This design was run with a modified .lib file in place of the original IHP SG13G2 PDK's. Gate delays, capacitances and power were changed (see the excerpt below), so these are not the results of the original IHP SG13G2. The PDK's .lef, .gds and wire RC files are unchanged.

[config.mk]
export PLATFORM = ihp-sg13g2
export DESIGN_NAME = mos6502_int_seq
export DESIGN_NICKNAME = d
export VERILOG_FILES = /design/src/rtl/mos6502_int_seq.sv
export SDC_FILE = /design/constraint.sdc
export NUM_CORES = 1
export LEC_CHECK = 0
export BUFFER_PORTS_ARGS = -buffer_cell sg13g2_buf_4
export CAP_MARGIN = 10
export CORE_ASPECT_RATIO = 0.5
export CORE_MARGIN = 24
export CORE_UTILIZATION = 50
export CTS_BUF_LIST = sg13g2_buf_4 sg13g2_buf_8
export CTS_CLUSTER_SIZE = 4
export DETAILED_ROUTE_END_ITERATION = 8
export GPL_ROUTABILITY_DRIVEN = 0
export LIB_FILES = /design/modified/sg13g2_stdcell_typ_1p20V_25C.lib
export PLACE_DENSITY = 0.79
export SLEW_MARGIN = 20
export SYNTH_ARGS = -nofsm -noshare
export SYNTH_HDL_FRONTEND = slang
export SYNTH_SLANG_ARGS = --single-unit
[constraint.sdc]
create_clock -name clk -period 1.69 [get_ports clk]
set_clock_uncertainty 0.05 [all_clocks]
set_input_delay 0.338 -clock clk [delete_from_list [all_inputs] [get_ports clk]]
set_output_delay 0.338 -clock clk [all_outputs]
set_load 0.005 [all_outputs]
[src/rtl/mos6502_int_seq.sv]
// mos6502_int_seq: reset / NMI / BRK / IRQ sequencer for the mos6502 core.
// Arbitrates requests at instruction boundaries, runs the 7-cycle push and
// vector-fetch sequence on the shared bus, then pulses pc_load with the new
// PC and S. Define IRQ_VECTOR_TABLE_EN to give IRQ source k its own vector at
// IRQ_VEC - 2*(k+1) - 4 (descending table below NMI_VEC); BRK keeps IRQ_VEC.
//
// state  | meaning
// IDLE   | core owns the bus; waits for pending reset or a granted poll
// T0,T1  | dummy reads at pc_in
// T2..T4 | push PCH, PCL, P (plain reads for a reset sequence)
// T5,T6  | vector low / high byte reads
// LOAD   | pc_load pulse with pc_new / s_new
module mos6502_int_seq #(
    parameter int                ADDR_W     = 16,
    parameter int                DATA_W     = 8,
    parameter int                N_IRQ      = 4,
    parameter logic [7:0]        STACK_PAGE = 8'h01,
    parameter logic [ADDR_W-1:0] NMI_VEC    = ADDR_W'(16'hFFFA),
    parameter logic [ADDR_W-1:0] RES_VEC    = ADDR_W'(16'hFFFC),
    parameter logic [ADDR_W-1:0] IRQ_VEC    = ADDR_W'(16'hFFFE),
    localparam int               IDW        = (N_IRQ > 1) ? $clog2(N_IRQ) : 1
) (
    input  logic              clk,
    input  logic              res,
    input  logic              rdy,
    input  logic              NMI,
    input  logic [N_IRQ-1:0]  IRQ,
    input  logic [DATA_W-1:0] d_in,
    output logic [ADDR_W-1:0] add_bus,
    output logic [DATA_W-1:0] d_out,
    output logic              write_en,
    input  logic              poll,
    input  logic              brk_req,
    input  logic              i_flag,
    input  logic [ADDR_W-1:0] pc_in,
    input  logic [7:0]        p_in,
    input  logic [7:0]        s_in,
    output logic              seq_busy,
    output logic              pc_load,
    output logic [ADDR_W-1:0] pc_new,
    output logic [7:0]        s_new,
    output logic [IDW-1:0]    irq_id
);

    typedef enum logic [3:0] {
        S_IDLE, S_T0, S_T1, S_T2, S_T3, S_T4, S_T5, S_T6, S_LOAD
    } state_t;

    typedef enum logic [1:0] {K_RES, K_NMI, K_BRK, K_IRQ} kind_t;

    state_t            state;
    kind_t             kind;
    logic              res_pend;
    logic              nmi_prev;
    logic              nmi_pend;
    logic [DATA_W-1:0] vec_lo;

    logic              nmi_edge;
    logic              stall;
    logic              irq_any;
    logic              vec_is_nmi;
    logic [IDW-1:0]    irq_sel;
    logic [7:0]        push_p;
    logic [ADDR_W-1:0] vec_addr;

    function automatic logic [ADDR_W-1:0] stack_addr(input logic [7:0] s);
        return ADDR_W'({STACK_PAGE, s});
    endfunction

    // Lowest-index active (low) IRQ source
    always_comb begin
        irq_any = 1'b0;
        irq_sel = '0;
        for (int k = N_IRQ - 1; k >= 0; k--) begin
            if (!IRQ[k]) begin
                irq_any = 1'b1;
                irq_sel = IDW'(k);
            end
        end
    end

    // Stall qualification, pushed status byte and vector choice for T4 -> T5
    always_comb begin
        nmi_edge = nmi_prev & ~NMI;
        case (state)
            S_T0, S_T1, S_T5, S_T6: stall = ~rdy;
            S_T2, S_T3, S_T4:       stall = ~rdy & (kind == K_RES);
            default:                stall = 1'b0;
        endcase
        push_p = (p_in | 8'h20) & 8'hEF;
        if (kind == K_BRK)
            push_p = push_p | 8'h10;
        // An NMI pending by T4 steals a BRK/IRQ sequence; the pushed B bit stays.
        vec_is_nmi = (kind == K_NMI) || (nmi_pend && (kind == K_BRK || kind == K_IRQ));
`ifdef IRQ_VECTOR_TABLE_EN
        vec_addr = (kind == K_IRQ) ? IRQ_VEC - ADDR_W'(2 * (int'(irq_id) + 1) + 4) : IRQ_VEC;
`else
        vec_addr = IRQ_VEC;
`endif
        if (vec_is_nmi)
            vec_addr = NMI_VEC;
        if (kind == K_RES)
            vec_addr = RES_VEC;
    end

    // Sequencer FSM; bus outputs are registered together with the state
    always_ff @(posedge clk or negedge res) begin
        if (!res) begin
            state    <= S_IDLE;
            kind     <= K_RES;
            res_pend <= 1'b1;
            nmi_prev <= 1'b1;
            nmi_pend <= 1'b0;
            vec_lo   <= '0;
            add_bus  <= '0;
            d_out    <= '0;
            write_en <= 1'b1;
            seq_busy <= 1'b0;
            pc_load  <= 1'b0;
            pc_new   <= '0;
            s_new    <= '0;
            irq_id   <= '0;
        end else begin
            nmi_prev <= NMI;
            if (nmi_edge)
                nmi_pend <= 1'b1;
            case (state)
                S_IDLE: begin
                    if (res_pend || (poll && (nmi_pend || brk_req || (irq_any && !i_flag)))) begin
                        state    <= S_T0;
                        seq_busy <= 1'b1;
                        add_bus  <= pc_in;
                        write_en <= 1'b1;
                        res_pend <= 1'b0;
                        if (res_pend)
                            kind <= K_RES;
                        else if (nmi_pend)
                            kind <= K_NMI;
                        else if (brk_req)
                            kind <= K_BRK;
                        else begin
                            kind   <= K_IRQ;
                            irq_id <= irq_sel;
                        end
                    end
                end
                S_T0: if (!stall) state <= S_T1;
                S_T1: if (!stall) begin
                    state    <= S_T2;
                    add_bus  <= stack_addr(s_in);
                    d_out    <= DATA_W'(pc_in >> 8);
                    write_en <= (kind == K_RES);
                end
                S_T2: if (!stall) begin
                    state   <= S_T3;
                    add_bus <= stack_addr(s_in - 8'd1);
                    d_out   <= DATA_W'(pc_in[7:0]);
                end
                S_T3: if (!stall) begin
                    state   <= S_T4;
                    add_bus <= stack_addr(s_in - 8'd2);
                    d_out   <= DATA_W'(push_p);
                end
                S_T4: if (!stall) begin
                    state    <= S_T5;
                    add_bus  <= vec_addr;
                    write_en <= 1'b1;
                    // Consume the pending NMI; an edge on this very clock survives.
                    if (vec_is_nmi)
                        nmi_pend <= nmi_edge;
                end
                S_T5: if (!stall) begin
                    state   <= S_T6;
                    vec_lo  <= d_in;
                    add_bus <= add_bus + ADDR_W'(1);
                end
                S_T6: if (!stall) begin
                    state   <= S_LOAD;
                    pc_load <= 1'b1;
                    pc_new  <= ADDR_W'({d_in, vec_lo});
                    s_new   <= s_in - 8'd3;
                end
                S_LOAD: begin
                    state    <= S_IDLE;
                    pc_load  <= 1'b0;
                    seq_busy <= 1'b0;
                    add_bus  <= '0;
                    d_out    <= '0;
                end
                default: state <= S_IDLE;
            endcase
        end
    end

endmodule

[ihp-sg13g2_excerpts/config.mk]
# Some lines of ihp-sg13g2/config.mk
# The design's config.mk overrides what is set with ?=.
export DONT_USE_CELLS += \
sg13g2_lgcp_1 \
sg13g2_sighold \
sg13g2_slgcp_1 \
sg13g2_dfrbp_2
export IO_PLACER_V ?= Metal2
export IO_PLACER_H ?= Metal3
export MIN_ROUTING_LAYER    ?= Metal2
export MAX_ROUTING_LAYER    ?= Metal5
[ihp-sg13g2_excerpts/tech.lef]
# Some lines of ihp-sg13g2/lef/sg13g2_tech.lef
LAYER Metal2
  TYPE ROUTING ;
  DIRECTION VERTICAL ;
  PITCH 0.48 ;
  WIDTH 0.20 ;
END Metal2
LAYER Metal3
  TYPE ROUTING ;
  DIRECTION HORIZONTAL ;
  PITCH 0.42 ;
  WIDTH 0.20 ;
END Metal3
LAYER Metal4
  TYPE ROUTING ;
  DIRECTION VERTICAL ;
  PITCH 0.48 ;
  WIDTH 0.20 ;
END Metal4
LAYER Metal5
  TYPE ROUTING ;
  DIRECTION HORIZONTAL ;
  PITCH 0.42 ;
  WIDTH 0.20 ;
END Metal5
# Some lines of ihp-sg13g2/lef/sg13g2_stdcell.lef
SITE CoreSite
  CLASS CORE ;
  SIZE 0.48 BY 3.78 ;
END CoreSite
[ihp-sg13g2_excerpts/setRC.tcl]
# Some lines of ihp-sg13g2/setRC.tcl
# Resistance in kohm and capacitance in pF, per um of wire. Final timing uses extracted values instead.
set_layer_rc -layer Metal2 -resistance 2.53519E-03 -capacitance 1.69121E-04
set_layer_rc -layer Metal3 -resistance 1.54329E-03 -capacitance 1.82832E-04
set_layer_rc -layer Metal4 -resistance 6.31424E-04 -capacitance 1.66454E-04
set_layer_rc -layer Metal5 -resistance 6.84051E-04 -capacitance 8.57431E-05
set_wire_rc -signal -resistance 2.07259E-03 -capacitance 1.73072E-04
set_wire_rc -clock -resistance 2.48603E-03 -capacitance 1.44812E-04
[ihp-sg13g2_excerpts/modified/cells.lib]
/* modified .lib: these are not the original PDK's values */
/* Excerpt of the modified library that the flow read. Cells: for some kinds of gate, the type with
   the most instances after synthesis (run 1). It also covers part of the worst setup path after
   layout (run 1). Delay tables are given for some arcs of that path, cut to the rows and columns
   near its slews and loads. Where several tables fit an arc's edges, the slowest sets its delay;
   tables that set no delay on this path are left out. The other tables are samples, cut to their
   first index points. Everything else is left out. */
/* /design/modified/sg13g2_stdcell_typ_1p20V_25C.lib (modified) */
library (sg13g2_stdcell_typ_1p20V_25C) {
  delay_model : table_lookup;
  capacitive_load_unit (1,pf);
  leakage_power_unit : "1pW";
  time_unit : "1ns";
  voltage_unit : "1V";
  input_threshold_pct_fall : 50;
  input_threshold_pct_rise : 50;
  nom_voltage : 1.2;
  output_threshold_pct_fall : 50;
  output_threshold_pct_rise : 50;
  slew_lower_threshold_pct_fall : 20;
  slew_lower_threshold_pct_rise : 20;
  slew_upper_threshold_pct_fall : 80;
  slew_upper_threshold_pct_rise : 80;
  power_lut_template (POWER_7x7ds1) {
    variable_1 : input_transition_time;
    variable_2 : total_output_net_capacitance;
  }
  lu_table_template (TIMING_DELAY_7x7ds1) {
    variable_1 : input_net_transition;
    variable_2 : total_output_net_capacitance;
  }
  power_lut_template (passive_POWER_7x1ds1) {
    variable_1 : input_transition_time;
  }
  cell (sg13g2_a21oi_1) {
    area : 9.072;
    cell_leakage_power : 327.404;
    pin (Y) {
      direction : "output";
      function : "!((A1*A2)+B1)";
    }
    pin (A1) {
      direction : "input";
      capacitance : 0.00301392;
    }
    pin (A2) {
      direction : "input";
      capacitance : 0.00304949;
    }
    pin (B1) {
      direction : "input";
      capacitance : 0.00287829;
    }
  }
  cell (sg13g2_a21oi_2) {
    area : 14.5152;
    pin (Y) {
      direction : "output";
      function : "!((A1*A2)+B1)";
      timing () {
        related_pin : "A1";
        timing_sense : negative_unate;
        timing_type : combinational;
        cell_rise (TIMING_DELAY_7x7ds1) {
          index_1 ("0.0966, 0.174");
          index_2 ("0.001, 0.0468");
          values ( \
            "0.0565302, 0.17715", \
            "0.0674013, 0.199938" \
          );
        }
      }
    }
    pin (A1) {
      direction : "input";
      capacitance : 0.00581304;
    }
    pin (A2) {
      direction : "input";
      capacitance : 0.00608028;
    }
    pin (B1) {
      direction : "input";
      capacitance : 0.00564011;
    }
  }
  cell (sg13g2_and2_1) {
    area : 9.072;
    cell_leakage_power : 247.698;
    pin (X) {
      direction : "output";
      function : "(A*B)";
      timing () {
        related_pin : "A";
        timing_sense : positive_unate;
        timing_type : combinational;
        cell_rise (TIMING_DELAY_7x7ds1) {
          index_1 ("0.0966, 0.174");
          index_2 ("0.001, 0.0234");
          values ( \
            "0.0915931, 0.156468", \
            "0.111238, 0.176881" \
          );
        }
      }
    }
    pin (A) {
      direction : "input";
      capacitance : 0.00340703;
    }
    pin (B) {
      direction : "input";
      capacitance : 0.0033984;
    }
  }
  cell (sg13g2_buf_1) {
    area : 7.2576;
    cell_leakage_power : 165.475;
    pin (X) {
      direction : "output";
      function : "A";
    }
    pin (A) {
      direction : "input";
      capacitance : 0.00294241;
    }
  }
  cell (sg13g2_buf_2) {
    area : 9.072;
    pin (X) {
      direction : "output";
      function : "A";
      timing () {
        related_pin : "A";
        timing_sense : positive_unate;
        timing_type : combinational;
        cell_rise (TIMING_DELAY_7x7ds1) {
          index_1 ("0.0186, 0.0966, 0.174");
          index_2 ("0.001, 0.0468");
          values ( \
            "0.0470974, 0.10601", \
            "0.0785471, 0.138367", \
            "0.0988957, 0.15996" \
          );
        }
      }
    }
    pin (A) {
      direction : "input";
      capacitance : 0.00340504;
    }
  }
  cell (sg13g2_dfrbpq_1) {
    area : 48.9888;
    cell_leakage_power : 1465.18;
    pin (Q) {
      direction : "output";
      function : "IQ";
    }
    pin (CLK) {
      direction : "input";
      capacitance : 0.00310204;
      internal_power () {
        rise_power (passive_POWER_7x1ds1) {
          index_1 ("0.0186, 0.0966");
          values ( \
            "0.0169016, 0.0163106" \
          );
        }
      }
    }
    pin (D) {
      direction : "input";
      capacitance : 0.00158997;
    }
    pin (RESET_B) {
      direction : "input";
      capacitance : 0.00569706;
    }
    ff (IQ,IQN) {
      clear : "RESET_B'";
      clocked_on : "CLK";
      next_state : "D";
    }
  }
  cell (sg13g2_dfrbpq_2) {
    area : 50.8032;
    pin (Q) {
      direction : "output";
      function : "IQ";
      timing () {
        related_pin : "CLK";
        timing_sense : non_unate;
        timing_type : rising_edge;
        cell_fall (TIMING_DELAY_7x7ds1) {
          index_1 ("0.0186, 0.0966");
          index_2 ("0.001, 0.0468, 0.078");
          values ( \
            "0.255198, 0.350629, 0.404269", \
            "0.312691, 0.408011, 0.46171" \
          );
        }
      }
    }
    pin (CLK) {
      direction : "input";
      capacitance : 0.00311255;
    }
    pin (D) {
      direction : "input";
      capacitance : 0.00159407;
    }
    pin (RESET_B) {
      direction : "input";
      capacitance : 0.00574641;
    }
    ff (IQ,IQN) {
      clear : "RESET_B'";
      clocked_on : "CLK";
      next_state : "D";
    }
  }
  cell (sg13g2_inv_1) {
    area : 5.4432;
    cell_leakage_power : 144.907;
    pin (Y) {
      direction : "output";
      function : "!(A)";
      timing () {
        related_pin : "A";
        timing_sense : negative_unate;
        timing_type : combinational;
        cell_rise (TIMING_DELAY_7x7ds1) {
          index_1 ("0.0186, 0.0966");
          index_2 ("0.001, 0.0234");
          values ( \
            "0.0234438, 0.0967825", \
            "0.0454101, 0.145212" \
          );
        }
      }
    }
    pin (A) {
      direction : "input";
      capacitance : 0.00387106;
    }
  }
  cell (sg13g2_mux2_1) {
    area : 18.144;
    cell_leakage_power : 327.631;
    pin (X) {
      direction : "output";
      function : "(!S*A0)+(S*A1)";
      timing () {
        related_pin : "A0";
        timing_sense : positive_unate;
        timing_type : combinational;
        cell_rise (TIMING_DELAY_7x7ds1) {
          index_1 ("0.0186, 0.0966");
          index_2 ("0.001, 0.0234, 0.039");
          values ( \
            "0.112756, 0.213546, 0.276899", \
            "0.163441, 0.264706, 0.328197" \
          );
        }
      }
      internal_power () {
        related_pin : "S";
        rise_power (POWER_7x7ds1) {
          index_1 ("0.0186, 0.0966");
          index_2 ("0.001, 0.0234, 0.039");
          values ( \
            "0.00943984, 0.00983566, 0.00986426", \
            "0.00934485, 0.0097206, 0.00978134" \
          );
        }
      }
    }
    pin (A0) {
      direction : "input";
      capacitance : 0.0035313;
    }
    pin (A1) {
      direction : "input";
      capacitance : 0.00366345;
    }
    pin (S) {
      direction : "input";
      capacitance : 0.00641389;
    }
  }
  cell (sg13g2_nand2_1) {
    area : 7.2576;
    cell_leakage_power : 115.369;
    pin (Y) {
      direction : "output";
      function : "!(A*B)";
    }
    pin (A) {
      direction : "input";
      capacitance : 0.00297251;
    }
    pin (B) {
      direction : "input";
      capacitance : 0.00306746;
    }
  }
  cell (sg13g2_nand3_1) {
    area : 9.072;
    pin (Y) {
      direction : "output";
      function : "!(A*B*C)";
      timing () {
        related_pin : "A";
        timing_sense : negative_unate;
        timing_type : combinational;
        cell_fall (TIMING_DELAY_7x7ds1) {
          index_1 ("0.0186, 0.0966, 0.174");
          index_2 ("0.001, 0.0234");
          values ( \
            "0.06238, 0.255945", \
            "0.0985773, 0.308255", \
            "0.121599, 0.358307" \
          );
        }
      }
    }
    pin (A) {
      direction : "input";
      capacitance : 0.00296616;
    }
    pin (B) {
      direction : "input";
      capacitance : 0.00309977;
    }
    pin (C) {
      direction : "input";
      capacitance : 0.00306855;
    }
  }
  cell (sg13g2_nor2_1) {
    area : 7.2576;
    cell_leakage_power : 192.383;
    pin (Y) {
      direction : "output";
      function : "!(A+B)";
    }
    pin (A) {
      direction : "input";
      capacitance : 0.00440899;
    }
    pin (B) {
      direction : "input";
      capacitance : 0.00423264;
    }
  }
  cell (sg13g2_nor2_2) {
    area : 10.8864;
    pin (Y) {
      direction : "output";
      function : "!(A+B)";
      timing () {
        related_pin : "A";
        timing_sense : negative_unate;
        timing_type : combinational;
        cell_rise (TIMING_DELAY_7x7ds1) {
          index_1 ("0.0966, 0.174, 0.3294");
          index_2 ("0.001, 0.0234");
          values ( \
            "0.075901, 0.165647", \
            "0.0902544, 0.194483", \
            "0.107256, 0.240164" \
          );
        }
      }
    }
    pin (A) {
      direction : "input";
      capacitance : 0.00841481;
    }
    pin (B) {
      direction : "input";
      capacitance : 0.00812626;
    }
  }
  cell (sg13g2_o21ai_1) {
    area : 9.072;
    cell_leakage_power : 300.137;
    pin (Y) {
      direction : "output";
      function : "!((A1+A2)*B1)";
      timing () {
        related_pin : "B1";
        timing_sense : negative_unate;
        timing_type : combinational;
        when : "(!A1 * A2)";
        cell_rise (TIMING_DELAY_7x7ds1) {
          index_1 ("0.0186, 0.0966, 0.174");
          index_2 ("0.001, 0.0234");
          values ( \
            "0.0217554, 0.0862063", \
            "0.0414934, 0.122222", \
            "0.0518852, 0.152263" \
          );
        }
      }
      internal_power () {
        related_pin : "B1";
        rise_power (POWER_7x7ds1) {
          index_1 ("0.0186, 0.0966");
          index_2 ("0.001, 0.0234");
          values ( \
            "0.00191602, 0.00249704", \
            "0.0017425, 0.00223001" \
          );
        }
      }
    }
    pin (A1) {
      direction : "input";
      capacitance : 0.00394471;
    }
    pin (A2) {
      direction : "input";
      capacitance : 0.0039085;
    }
    pin (B1) {
      direction : "input";
      capacitance : 0.00375527;
    }
  }
  cell (sg13g2_or2_1) {
    area : 9.072;
    cell_leakage_power : 198.768;
    pin (X) {
      direction : "output";
      function : "(A+B)";
      timing () {
        related_pin : "A";
        timing_sense : positive_unate;
        timing_type : combinational;
        cell_rise (TIMING_DELAY_7x7ds1) {
          index_1 ("0.0186, 0.0966, 0.174");
          index_2 ("0.001, 0.0234");
          values ( \
            "0.0851137, 0.184735", \
            "0.141231, 0.241642", \
            "0.17742, 0.279145" \
          );
        }
      }
    }
    pin (A) {
      direction : "input";
      capacitance : 0.00239469;
    }
    pin (B) {
      direction : "input";
      capacitance : 0.00222821;
    }
  }
  cell (sg13g2_xnor2_1) {
    area : 14.5152;
    cell_leakage_power : 434.33;
    pin (Y) {
      direction : "output";
      function : "!(A^B)";
      timing () {
        related_pin : "A";
        timing_sense : non_unate;
        timing_type : combinational;
        cell_rise (TIMING_DELAY_7x7ds1) {
          index_1 ("0.0186, 0.0966");
          index_2 ("0.001, 0.0234");
          values ( \
            "0.0772425, 0.264709", \
            "0.116352, 0.310388" \
          );
        }
      }
    }
    pin (A) {
      direction : "input";
      capacitance : 0.00573423;
    }
    pin (B) {
      direction : "input";
      capacitance : 0.00519008;
    }
  }
}
# results with the modified .lib
## Cells and area after synthesis (run 1), for the excerpt's cell types

Instances and area:

| cell | count | area of all instances (µm²) |
|---|---|---|
| dfrbpq_1 | 70 | 3429.2 |
| o21ai_1 | 54 | 489.9 |
| nor2_1 | 42 | 304.8 |
| nand2_1 | 40 | 290.3 |
| mux2_1 | 37 | 671.3 |
| a21oi_1 | 25 | 226.8 |
| inv_1 | 24 | 130.6 |
| buf_1 | 21 | 152.4 |
| and2_1 | 13 | 117.9 |
| xnor2_1 | 10 | 145.2 |
| nand3_1 | 9 | 81.6 |
| buf_2 | 4 | 36.3 |
| nor2_2 | 3 | 32.7 |
| or2_1 | 3 | 27.2 |
| types not in the excerpt (20) | 84 | 982.7 |
| all cells | 439 | 7119.0 |

## Slew, load and delay along the final worst setup path (run 1)

With extracted wires. A load is pins plus wire; the timer also models wire resistance, so a delay can differ from the table's value at that load.

| launch | value |
|---|---|
| path type | reg2reg |
| launch clock arrival | 0.2035 ns |

Arc by arc:

| cell | arc | edge in and out | wire delay to the input (ns) | input transition (ns) | fanout | load (pF) | arc delay (ns) | output arrival (ns) |
|---|---|---|---|---|---|---|---|---|
| dfrbpq_2 | CLK->Q | rise->fall | 0.0000 | 0.0275 | 7 | 0.0507 | 0.3630 | 0.5666 |
| nor2_2 | A->Y | fall->rise | 0.0010 | 0.1327 | 4 | 0.0167 | 0.1503 | 0.7178 |
| and2_1 | A->X | rise->rise | 0.0001 | 0.1132 | 3 | 0.0198 | 0.1501 | 0.8680 |
| nand3_1 | A->Y | rise->fall | 0.0004 | 0.0849 | 1 | 0.0087 | 0.1641 | 1.0325 |
| a21oi_2 | A1->Y | fall->rise | 0.0001 | 0.1418 | 4 | 0.0278 | 0.1374 | 1.1700 |
| buf_2 | A->X | rise->rise | 0.0003 | 0.1173 | 8 | 0.0448 | 0.1409 | 1.3113 |
| buf_2 | A->X | rise->rise | 0.0007 | 0.0847 | 8 | 0.0431 | 0.1283 | 1.4403 |
| o21ai_1 | A1->Y | rise->fall | 0.0004 | 0.0814 | 1 | 0.0050 | 0.0713 | 1.5119 |
| o21ai_1 | B1->Y | fall->rise | 0.0000 | 0.0542 | 1 | 0.0033 | 0.0381 | 1.5500 |

| end of the path | value |
|---|---|
| data arrival time | 1.5501 ns |
| data required time | 1.6507 ns |
| slack | 0.1006 ns |

# results with the modified .lib
==> results of run 1 <==
==> cell families after synthesis <==
family | Yosys count | synth area share [%]
and+or+nand+nor | 154 | 18.6
AOI/OAI and AO/OA | 114 | 16.2
DFF | 70 | 48.2
buffers and inverters | 51 | 4.89
muxes | 38 | 9.71
xor gates and xnor gates | 12 | 2.45
==> cells in the mapped netlist, types with 4 or more instances <==
| library cell | number |
|---|---|
| dfrbpq_1 | 70 |
| o21ai_1 | 54 |
| nor2_1 | 42 |
| nand2_1 | 40 |
| mux2_1 | 37 |
| a21oi_1 | 25 |
| inv_1 | 24 |
| buf_1 | 21 |
| a22oi_1 | 18 |
| a221oi_1 | 14 |
| and2_1 | 13 |
| nor2b_1 | 13 |
| xnor2_1 | 10 |
| nand3_1 | 9 |
| nand2b_1 | 7 |
| nor3_1 | 7 |
| buf_2 | 4 |
| nand4_1 | 4 |
==> how the worst max path moves through the flow <==
stage / end / slack (ns) / cells past startpoint
detailed placement: add_bus[9] / -0.04 / 7
global placement: add_bus[15] / 0.03 / 7
floorplan: add_bus[15] / 0.01 / 6
CTS: add_bus[15] / 0.01 / 8
global route: add_bus[1] / 0.01 / 7
finish: add_bus[13] / 0.10 / 8
==> where the power goes <==
part | switching (uW) | internal (uW) | total [uW]
clock network | 568 | 780 | 1350
logic | 1840 | 2000 | 3830
registers | 372 | 5130 | 5500
==> worst register-to-register path, stage by stage (launching register included) <==
cell and delay [ns]:
dfrbpq_2 0.36, nor2_2 0.15, and2_1 0.15, nand3_1 0.16, a21oi_2 0.14, buf_2 0.14, buf_2 0.13, o21ai_1 0.07
o21ai_1 0.04
==> state kept, by name, indices dropped and copies added, names as in the netlist, 2 cells and up <==
| signal | count |
|---|---|
| d_out | 8 |
| s_new | 8 |
| irq_id | 2 |
| state | 4 |
| add_bus | 16 |
| kind | 2 |
| pc_new | 16 |
| vec_lo | 8 |
==> per-stage QoR <==
step / util [%] / hold WS [ns] / setup slack (ns)
floorplan: - / 0.290 / 0.0139
global placement: 68.2 / 0.293 / 0.0348
global route: 72.7 / 0.207 / 0.0111
finish: 72.7 / 0.224 / 0.101
CTS: 72.2 / 0.207 / 0.0102
detailed placement: 68.2 / 0.307 / -0.0420
==> metal layers <==
layer	part of all wire [%]	GRT usage [%]
Metal2	49	19.7
Metal3	46	13.9
Metal4	4.8	0
Metal5	0.25	0
==> timing repair <==
item / CTS / global route
resized for setup: 1 / 9
setup buffers: 6 / 5
pin swaps: 3 / 3
setup endpoints to repair: 3 / 54
==> area by class of cell <==
class | count | area, um2
multi-input combinational | 318 | 3370
clock buffer | 17 | 401
inverter | 24 | 131
fill | 595 | 3650
timing repair buffer | 199 | 2300
clock inverter | 15 | 81.6
sequential | 70 | 3440
==> flow_metrics.py, run 1 <==
metrics = {
    "outcome": {
        "status": "complete, but fails checks",
        "violations": "max-fanout violations",
    },
    "sta": {
        "slew_headroom_pct": 89.9,
        "finalSetupTns_ns": 0,
        "drv_fanout": 1,
        "hold_violations": 0,
        "tightestPinTransition_ns": 0.254,
        "fmax_mhz": 629,
        "rsz0062_at_grt": "no",
        "period_share_pct": 94.0,
        "setup_viol": 0,
        "slew_viol_final": 0,
        "layout_min_cycle_time_ns": 1.59,
    },
    "clocking": {
        "cts_tree": "built",
        "numCtsBuffers": 17,
        "clock_latency_ns": 0.20,
        "hold_buffers": 0,
        "ctsHtreeMaxLevel": 4,
        "clkSinkCount": 70,
        "cts_max_path_buffers": 2,
        "clock-root-buffer": "buf_8",
        "cts.clk_slew.worst_paths_ns": 0.03,
    },
    "die": {
        "die_w_um": 217,
        "start_util_pct": 53.2,
        "ioPinCount": 104,
        "nWellTaps": 0,
        "placementRows": 21,
        "coreArea_mm2": 0.0134,
        "dieArea_mm2": 0.0287,
        "die_y_um": 132,
    },
    "pwr": {
        "finalPower_uw": 10700,
        "max-vdd-ir-drop_mv": 19.2,
        "p_per_area_mw_per_mm2": 1100,
        "leakage_uw": 0.721,
    },
    "detailed_routing": {
        "drc": 0,
        "post_drt_via_cell_ratio": 6.12,
        "wl_metal3_mm": 8.11,
        "ant_nets": 0,
        "wl_per_cell_um": 27.7,
        "vias": 3932,
        "totalWireLength_mm": 17.8,
        "wl_metal4_um": 858,
        "wl_metal2_mm": 8.77,
        "dr.pass1.iters": 5,
        "drt-initial-drc-count": 292,
    },
    "logic_synthesis": {
        "ys_ff_latch": 70,
        "yosys_warnings": 1,
        "syn_nets": 490,
        "synth_area_leaders": "dfrbpq_1, mux2_1, o21ai_1",
        "avgSynthCellArea_um2": 16.2,
        "synth_area_mm2": 0.00712,
        "syn_inst": 439,
        "synth_cell_types": 34,
        "yosys.area.top_type": "dfrbpq_1",
        "seq_area_frac_synth_pct": 48.2,
        "synth_top_area_share_pct": 48.2,
        "synth-main-ff-cell": "dfrbpq_1",
    },
    "setup_path": {
        "r2r_slack_ns": 0.10,
        "critPathMaxStageDelay_ns": 0.36,
        "r2r-end": "add_bus[13]",
        "cp-startpoint": "state[0]",
        "worst-path-max-fanout": 8,
        "worstPathCellList": "nor2_2, and2_1, nand3_1, a21oi_2, buf_2, buf_2, o21ai_1, o21ai_1",
        "crit_buf_inv": 2,
        "start_kind": "flip-flop",
        "cp-end-kind": "flip-flop",
        "worst_ep_required_time_ns": 1.65,
        "crit_family": "simple AND/OR/NAND/NOR gates",
        "cp_data_arrival_time_ns": 1.55,
        "slowest_stage": "dfrbpq_2",
        "critPathKind": "reg2reg",
        "r2r_start": "state[0]",
        "worstRegToRegCells": 8,
    },
    "final_layout": {
        "diodes": 0,
        "drive_gt1_share_pct": 25.5,
        "syn2layout_area_growth_pct": 36.5,
        "fin_nets": 681,
        "final_area_mm2": 0.00972,
        "fin_cells": 643,
        "final_common_cell": "buf_4",
        "layout_common_cells": "buf_4, buf_1, dfrbpq_1",
    },
    "worst_hold_path": {
        "holdPathEnd": "nmi_prev",
        "worstHoldStart": "NMI",
        "worstHoldPathType": "in2reg",
        "min_delay_path_depth": 2,
    },
    "placement": {
        "place_hpwl_mm": 14.2,
        "port_buffers": 101,
        "dpl.cell_count": 600,
        "place_area_mm2": 0.00912,
    },
    "global_routing": {
        "grt_pass1_wl_mm": 26.8,
        "grt_pass1_vias": 3981,
        "antenna_found_initial": 0,
        "grtUsageTotal_pct": 8.25,
        "grt-ovfl-total": 0,
        "grt_max_degree": 17,
    },
    "flow_run": {
        "drv_cap": 0,
    },
}
(Power assumes the default switching activity.)
==> inputs of run 2 (changes only) <==
--- a/config.mk
+++ b/config.mk
@@ -16,6 +16,7 @@
 export GPL_ROUTABILITY_DRIVEN = 0
 export LIB_FILES = /design/modified/sg13g2_stdcell_typ_1p20V_25C.lib
 export PLACE_DENSITY = 0.79
+export RECOVER_POWER = 25
 export SLEW_MARGIN = 20
 export SYNTH_ARGS = -nofsm -noshare
 export SYNTH_HDL_FRONTEND = slang
# results with the modified .lib
==> run 2 against run 1 <==
The flow still finishes with violations (max-fanout violations). Worst hold slack improved by 0.062 ns. Register-to-register slack barely moved. Clock-buffer cell count did not move. Sequential power barely moved. Combinational power barely moved. Largest power group unchanged. Highest routed layer unchanged.
==> flow_metrics.py, run 2 (synthesis results as in run 1) <==
metrics = {
    "sta": {
        "layout_min_cycle_time_ns": 1.59,
        "period_share_pct": 93.8,
        "slew_viol_final": 0,
        "tightestPinTransition_ns": 0.254,
        "hold_violations": 0,
        "rsz0062_at_grt": "no",
        "slew_headroom_pct": 89.9,
        "setup_viol": 0,
        "drv_fanout": 1,
        "fmax_mhz": 631,
        "finalSetupTns_ns": 0,
    },
    "detailed_routing": {
        "ant_nets": 0,
        "wl_per_cell_um": 27.7,
        "vias": 3922,
        "dr.pass1.iters": 4,
        "post_drt_via_cell_ratio": 6.10,
        "drt-initial-drc-count": 257,
        "totalWireLength_mm": 17.8,
        "drc": 0,
    },
    "die": {
        "dieArea_mm2": 0.0287,
        "nWellTaps": 0,
        "die_y_um": 132,
        "coreArea_mm2": 0.0134,
        "ioPinCount": 104,
        "start_util_pct": 53.2,
        "die_w_um": 217,
        "placementRows": 21,
    },
    "worst_hold_path": {
        "worstHoldPathType": "in2reg",
        "worstHoldStart": "IRQ[0]",
    },
    "pwr": {
        "finalPower_uw": 10700,
        "leakage_uw": 0.722,
        "max-vdd-ir-drop_mv": 19.4,
        "p_per_area_mw_per_mm2": 1100,
    },
    "setup_path": {
        "crit_cells": 8,
        "critPathKind": "reg2reg",
        "endpoint": "add_bus[13]",
        "worst-path-max-fanout": 8,
        "crit_buf_inv": 2,
        "worstRegToRegCells": 8,
        "cp-end-kind": "flip-flop",
        "worstPathCellList": "nor2_2, and2_1, nand3_1, a21oi_2, buf_2, buf_2, o21ai_1, o21ai_1",
        "r2r_slack_ns": 0.10,
        "r2r_start": "state[0]",
        "critPathMaxStageDelay_ns": 0.36,
        "r2r-end": "add_bus[13]",
        "start_kind": "flip-flop",
        "crit_family": "simple AND/OR/NAND/NOR gates",
        "worst_ep_required_time_ns": 1.65,
        "cp_data_arrival_time_ns": 1.55,
        "slowest_stage": "dfrbpq_2",
        "cp-startpoint": "state[0]",
    },
    "final_layout": {
        "syn2layout_area_growth_pct": 36.4,
        "largestRegisters": "add_bus: 16 flops, pc_new: 16 flops",
        "final_common_cell": "buf_4",
        "drive_gt1_share_pct": 25.0,
        "layout_common_cells": "buf_4, buf_1, dfrbpq_1",
        "diodes": 0,
        "fin_nets": 681,
    },
    "global_routing": {
        "grtUsageTotal_pct": 8.25,
        "antenna_found_initial": 0,
        "grt_max_degree": 17,
        "grt-ovfl-total": 0,
        "grt_pass1_wl_mm": 26.8,
        "grt_pass1_vias": 3981,
    },
    "placement": {
        "place_hpwl_mm": 14.2,
        "port_buffers": 101,
    },
    "clocking": {
        "numCtsBuffers": 17,
        "cts_tree": "built",
        "cts.clk_slew.worst_paths_ns": 0.03,
        "clock_latency_ns": 0.20,
        "clkSinkCount": 70,
        "clock-root-buffer": "buf_8",
        "ctsHtreeMaxLevel": 4,
        "cts_max_path_buffers": 2,
    },
    "flow_run": {
        "drv_cap": 0,
    },
    "outcome": {
        "status": "complete, but fails checks",
        "violations": "max-fanout violations",
    },
}
==> run 2: power by group <==
part	internal [uW]	total [uW]	switching, uW
clock network	780	1350	572
registers	5130	5500	371
logic	1990	3830	1840
==> run 2: area by class of cell <==
| type | count | area [um2] |
|---|---|---|
| clock buffer | 17 | 401 |
| multi-input combinational | 318 | 3370 |
| sequential | 70 | 3440 |
| inverter | 24 | 131 |
| fill | 595 | 3660 |
| timing repair buffer | 199 | 2290 |
| clock inverter | 15 | 81.6 |
==> run 2: worst min-delay path by stage <==
| stage | end | cells past startpoint |
|---|---|---|
| 2_1_floorplan | nmi_pend | 1 |
| 3_3_place_gp | nmi_pend | 1 |
| 3_5_place_dp | nmi_pend | 1 |
| 4_1_cts | nmi_prev | 2 |
| 5_1_grt | irq_id[0] | 3 |
| 6_report | irq_id[0] | 3 |
==> run 2: timing repair <==
action                     4_1_cts  5_1_grt
setup buffers                    6        5
hold endpoints to repair         0        0
pin swaps                        3        3
setup endpoints to repair        3       54
resized for setup                1        9
hold buffers                     0        0
==> run 2: layer usage <==
layer / part of all wire, % / up-vias / global-route usage (%) / routed length [um]
Metal1: - / 1983 / - / -
Metal2: 50 / 1786 / 19.7 / 8830
Metal3: 46 / 151 / 13.9 / 8150
Metal4: 4.3 / 2 / 0 / 764
Metal5: 0.19 / - / 0 / 33
==> run 2: worst reg2reg max path: stages, from the launching register on <==
cell      delay [ns]
dfrbpq_2        0.36
nor2_2          0.15
and2_1          0.15
nand3_1         0.17
a21oi_2         0.14
buf_2           0.14
buf_2           0.13
o21ai_1         0.07
o21ai_1         0.04
==> run 2: per-stage QoR <==
| stage | utilization (%) | area [um2] | cells | worst slack [ns] | hold slack (ns) |
|---|---|---|---|---|---|
| after floorplan | - | 7120 | 439 | 0.0139 | 0.290 |
| after global placement | 68.2 | 9120 | 600 | 0.0348 | 0.293 |
| after detailed placement | 68.2 | 9120 | 600 | -0.0420 | 0.307 |
| after CTS | 72.2 | 9650 | 638 | 0.0102 | 0.207 |
| after global routing | 72.6 | 9710 | 643 | 0.0111 | 0.280 |
| final | 72.6 | 9710 | 643 | 0.104 | 0.286 |
==> inputs of run 3 (changes only) <==
--- a/config.mk
+++ b/config.mk
@@ -5,17 +5,17 @@
 export SDC_FILE = /design/constraint.sdc
 export NUM_CORES = 1
 export LEC_CHECK = 0
-export BUFFER_PORTS_ARGS = -buffer_cell sg13g2_buf_4
 export CAP_MARGIN = 10
 export CORE_ASPECT_RATIO = 0.5
 export CORE_MARGIN = 24
-export CORE_UTILIZATION = 50
+export CORE_UTILIZATION = 58
 export CTS_BUF_LIST = sg13g2_buf_4 sg13g2_buf_8
 export CTS_CLUSTER_SIZE = 4
 export DETAILED_ROUTE_END_ITERATION = 8
+export DONT_BUFFER_PORTS = 1
 export GPL_ROUTABILITY_DRIVEN = 0
 export LIB_FILES = /design/modified/sg13g2_stdcell_typ_1p20V_25C.lib
-export PLACE_DENSITY = 0.79
+export PLACE_DENSITY = 0.8
 export RECOVER_POWER = 25
 export SLEW_MARGIN = 20
 export SYNTH_ARGS = -nofsm -noshare
# results with the modified .lib
==> run 3 against run 2 <==
Final cell count fell by 20%. Core utilization is 4.8 points lower. Flip-flop and latch count unchanged. The flow still finishes with violations (max-fanout violations). Wire length down 4.4%. First-iteration DRC count increased by 14%. Critical endpoint is now add_bus[1]. Worst hold slack got worse by 0.13 ns. Critical path type unchanged. Sequential share of layout area increased by 7.5 points. Global-route usage rose by 0.47 points. Setup slack worse by 0.078 ns. Fmax is 4.7% lower. Die area decreased by 9.9%.
==> flow_metrics.py, run 3 (synthesis results as in run 1) <==
metrics = {
    "die": {
        "dieArea_mm2": 0.0259,
        "placementRows": 20,
        "ioPinCount": 104,
        "die_y_um": 126,
        "start_util_pct": 60.2,
        "die_w_um": 205,
        "coreArea_mm2": 0.0118,
        "nWellTaps": 0,
    },
    "final_layout": {
        "syn2layout_area_growth_pct": 12.6,
        "seq_area_mm2": 0.00344,
        "fillCellCount": 549,
        "fin_nets": 550,
        "multiInputGateArea_mm2": 0.00339,
        "diodes": 0,
        "drive_gt1_share_pct": 11.3,
        "layout_common_cells": "dfrbpq_1, o21ai_1, buf_1",
        "final_common_cell": "dfrbpq_1",
        "utilization_pct": 67.8,
        "largestRegisters": "add_bus: 16 flops, pc_new: 16 flops",
    },
    "pwr": {
        "max-vdd-ir-drop_mv": 9.84,
        "p_comb_share_pct": 30.1,
        "swShare_pct": 26.3,
        "leakage_uw": 0.719,
        "p_sw_uw": 2610,
        "seq_power_share_pct": 56.4,
        "p_per_area_mw_per_mm2": 1240,
        "internal_power_uw": 7300,
        "clkPwrFrac_pct": 13.5,
    },
    "global_routing": {
        "grt_use_metal4_pct": 0.453,
        "antenna_found_initial": 0,
        "use_metal2_pct": 21.1,
        "grt_busiest_layer": "Metal2",
        "grt-ovfl-total": 0,
        "grt_pass1_vias": 3499,
        "grt_pass1_wl_mm": 25.1,
        "grt_use_metal3_pct": 14.2,
        "grtUsageTotal_pct": 8.72,
        "grt_max_degree": 71,
    },
    "detailed_routing": {
        "totalWireLength_mm": 17.0,
        "wl_per_cell_um": 33.2,
        "drc": 0,
        "ant_nets": 0,
        "vias": 3619,
        "drt-initial-drc-count": 292,
        "post_drt_via_cell_ratio": 7.07,
        "dr.pass1.iters": 4,
    },
    "sta": {
        "hold_violations": 0,
        "fmax_mhz": 601,
        "period_share_pct": 98.4,
        "setup_viol": 0,
        "slew_viol_final": 0,
        "whs_ns": 0.157,
        "slew_headroom_pct": 88.7,
        "tightestPinTransition_ns": 0.283,
        "layout_min_cycle_time_ns": 1.66,
        "drv_fanout": 1,
    },
    "worst_hold_path": {
        "worstHoldPathType": "in2reg",
    },
    "clocking": {
        "ctsHtreeMaxLevel": 4,
        "cts_max_path_buffers": 2,
        "clock_latency_ns": 0.21,
        "clkSinkCount": 70,
        "cts_tree": "built",
        "numCtsBuffers": 17,
        "clock-root-buffer": "buf_8",
        "cts.clk_slew.worst_paths_ns": 0.03,
    },
    "placement": {
        "port_buffers": 0,
        "place_hpwl_mm": 13.0,
    },
    "setup_path": {
        "worst-path-max-fanout": 7,
        "start_kind": "flip-flop",
        "cp_data_arrival_time_ns": 1.63,
        "critPathKind": "reg2reg",
        "cp-end-kind": "flip-flop",
        "worst_ep_required_time_ns": 1.65,
    },
    "outcome": {
        "status": "complete, but fails checks",
        "violations": "max-fanout violations",
    },
    "flow_run": {
        "drv_cap": 0,
    },
}
==> run 3: cell count changes in the layout (fill, tap and decap cells not counted), moves of 3 or more <==
cell	previous run	this run
buf_1	73	52
buf_2	19	9
buf_4	102	6
buf_8	21	18
==> run 3: final timing paths <==
check | start | end | slack (ns) | cells past startpoint
setup reg to reg | state[0] | add_bus[1] | 0.03 | 8
min in group asynchronous | res | pc_new[8] | 0.23 | 0
hold / removal | NMI | nmi_prev | 0.16 | 1
hold reg to reg | nmi_prev | nmi_pend | 0.33 | 1
setup / recovery | state[0] | add_bus[1] | 0.03 | 8
max in group asynchronous | res | add_bus[10] | 1.28 | 0
==> run 3: power by group through the flow <==
stage	combinational (uW)	sequential, uW	clock (uW)
floorplan	2070	5450	0
global placement	2640	5590	0
detailed placement	2740	5620	0
CTS	2830	5600	1360
global route	3220	5680	1430
finish	2980	5590	1340
==> run 3: final cells by class <==
cell class,instances,share of cell area [%]
timing repair buffer,68,7.11
clock inverter,15,1.02
clock buffer,17,5.00
inverter,24,1.65
multi-input combinational,318,42.3
sequential,70,42.9
==> run 3: layer usage <==
layer   routed length, um  part of all wire (%)
Metal5                 28                  0.16
Metal3               7770                    46
Metal4               1260                   7.4
Metal2               7940                    47
==> run 3: worst max-delay path: stages (launching register included) <==
cell and delay [ns]:
dfrbpq_2 0.36, buf_1 0.12, nor3_2 0.16, and2_1 0.18
a221oi_1 0.07, buf_2 0.11, a221oi_1 0.12, nand2_1 0.11
mux2_1 0.19
==> run 3: through the flow <==
| step | instances | setup TNS, ns | total power (uW) | cell area, um2 | worst slack [ns] |
|---|---|---|---|---|---|
| after floorplan | 439 | 0 | 7520 | 7120 | 0.0139 |
| after global placement | 472 | -0.00967 | 8230 | 7400 | -0.00967 |
| after detailed placement | 472 | -0.639 | 8360 | 7400 | -0.0502 |
| after CTS | 507 | 0 | 9790 | 7930 | 0.00933 |
| after global routing | 512 | -0.171 | 10300 | 8020 | -0.0357 |
| final | 512 | 0 | 9910 | 8020 | 0.0263 |
==> run 3: what timing repair did <==
item | 4_1_cts | 5_1_grt
pin swaps | 3 | 2
hold buffers | 0 | 0
endpoints found under the hold margin | 0 | 0
resized for setup | 4 | 11
setup buffers | 3 | 5
endpoints found under the setup margin | 24 | 51
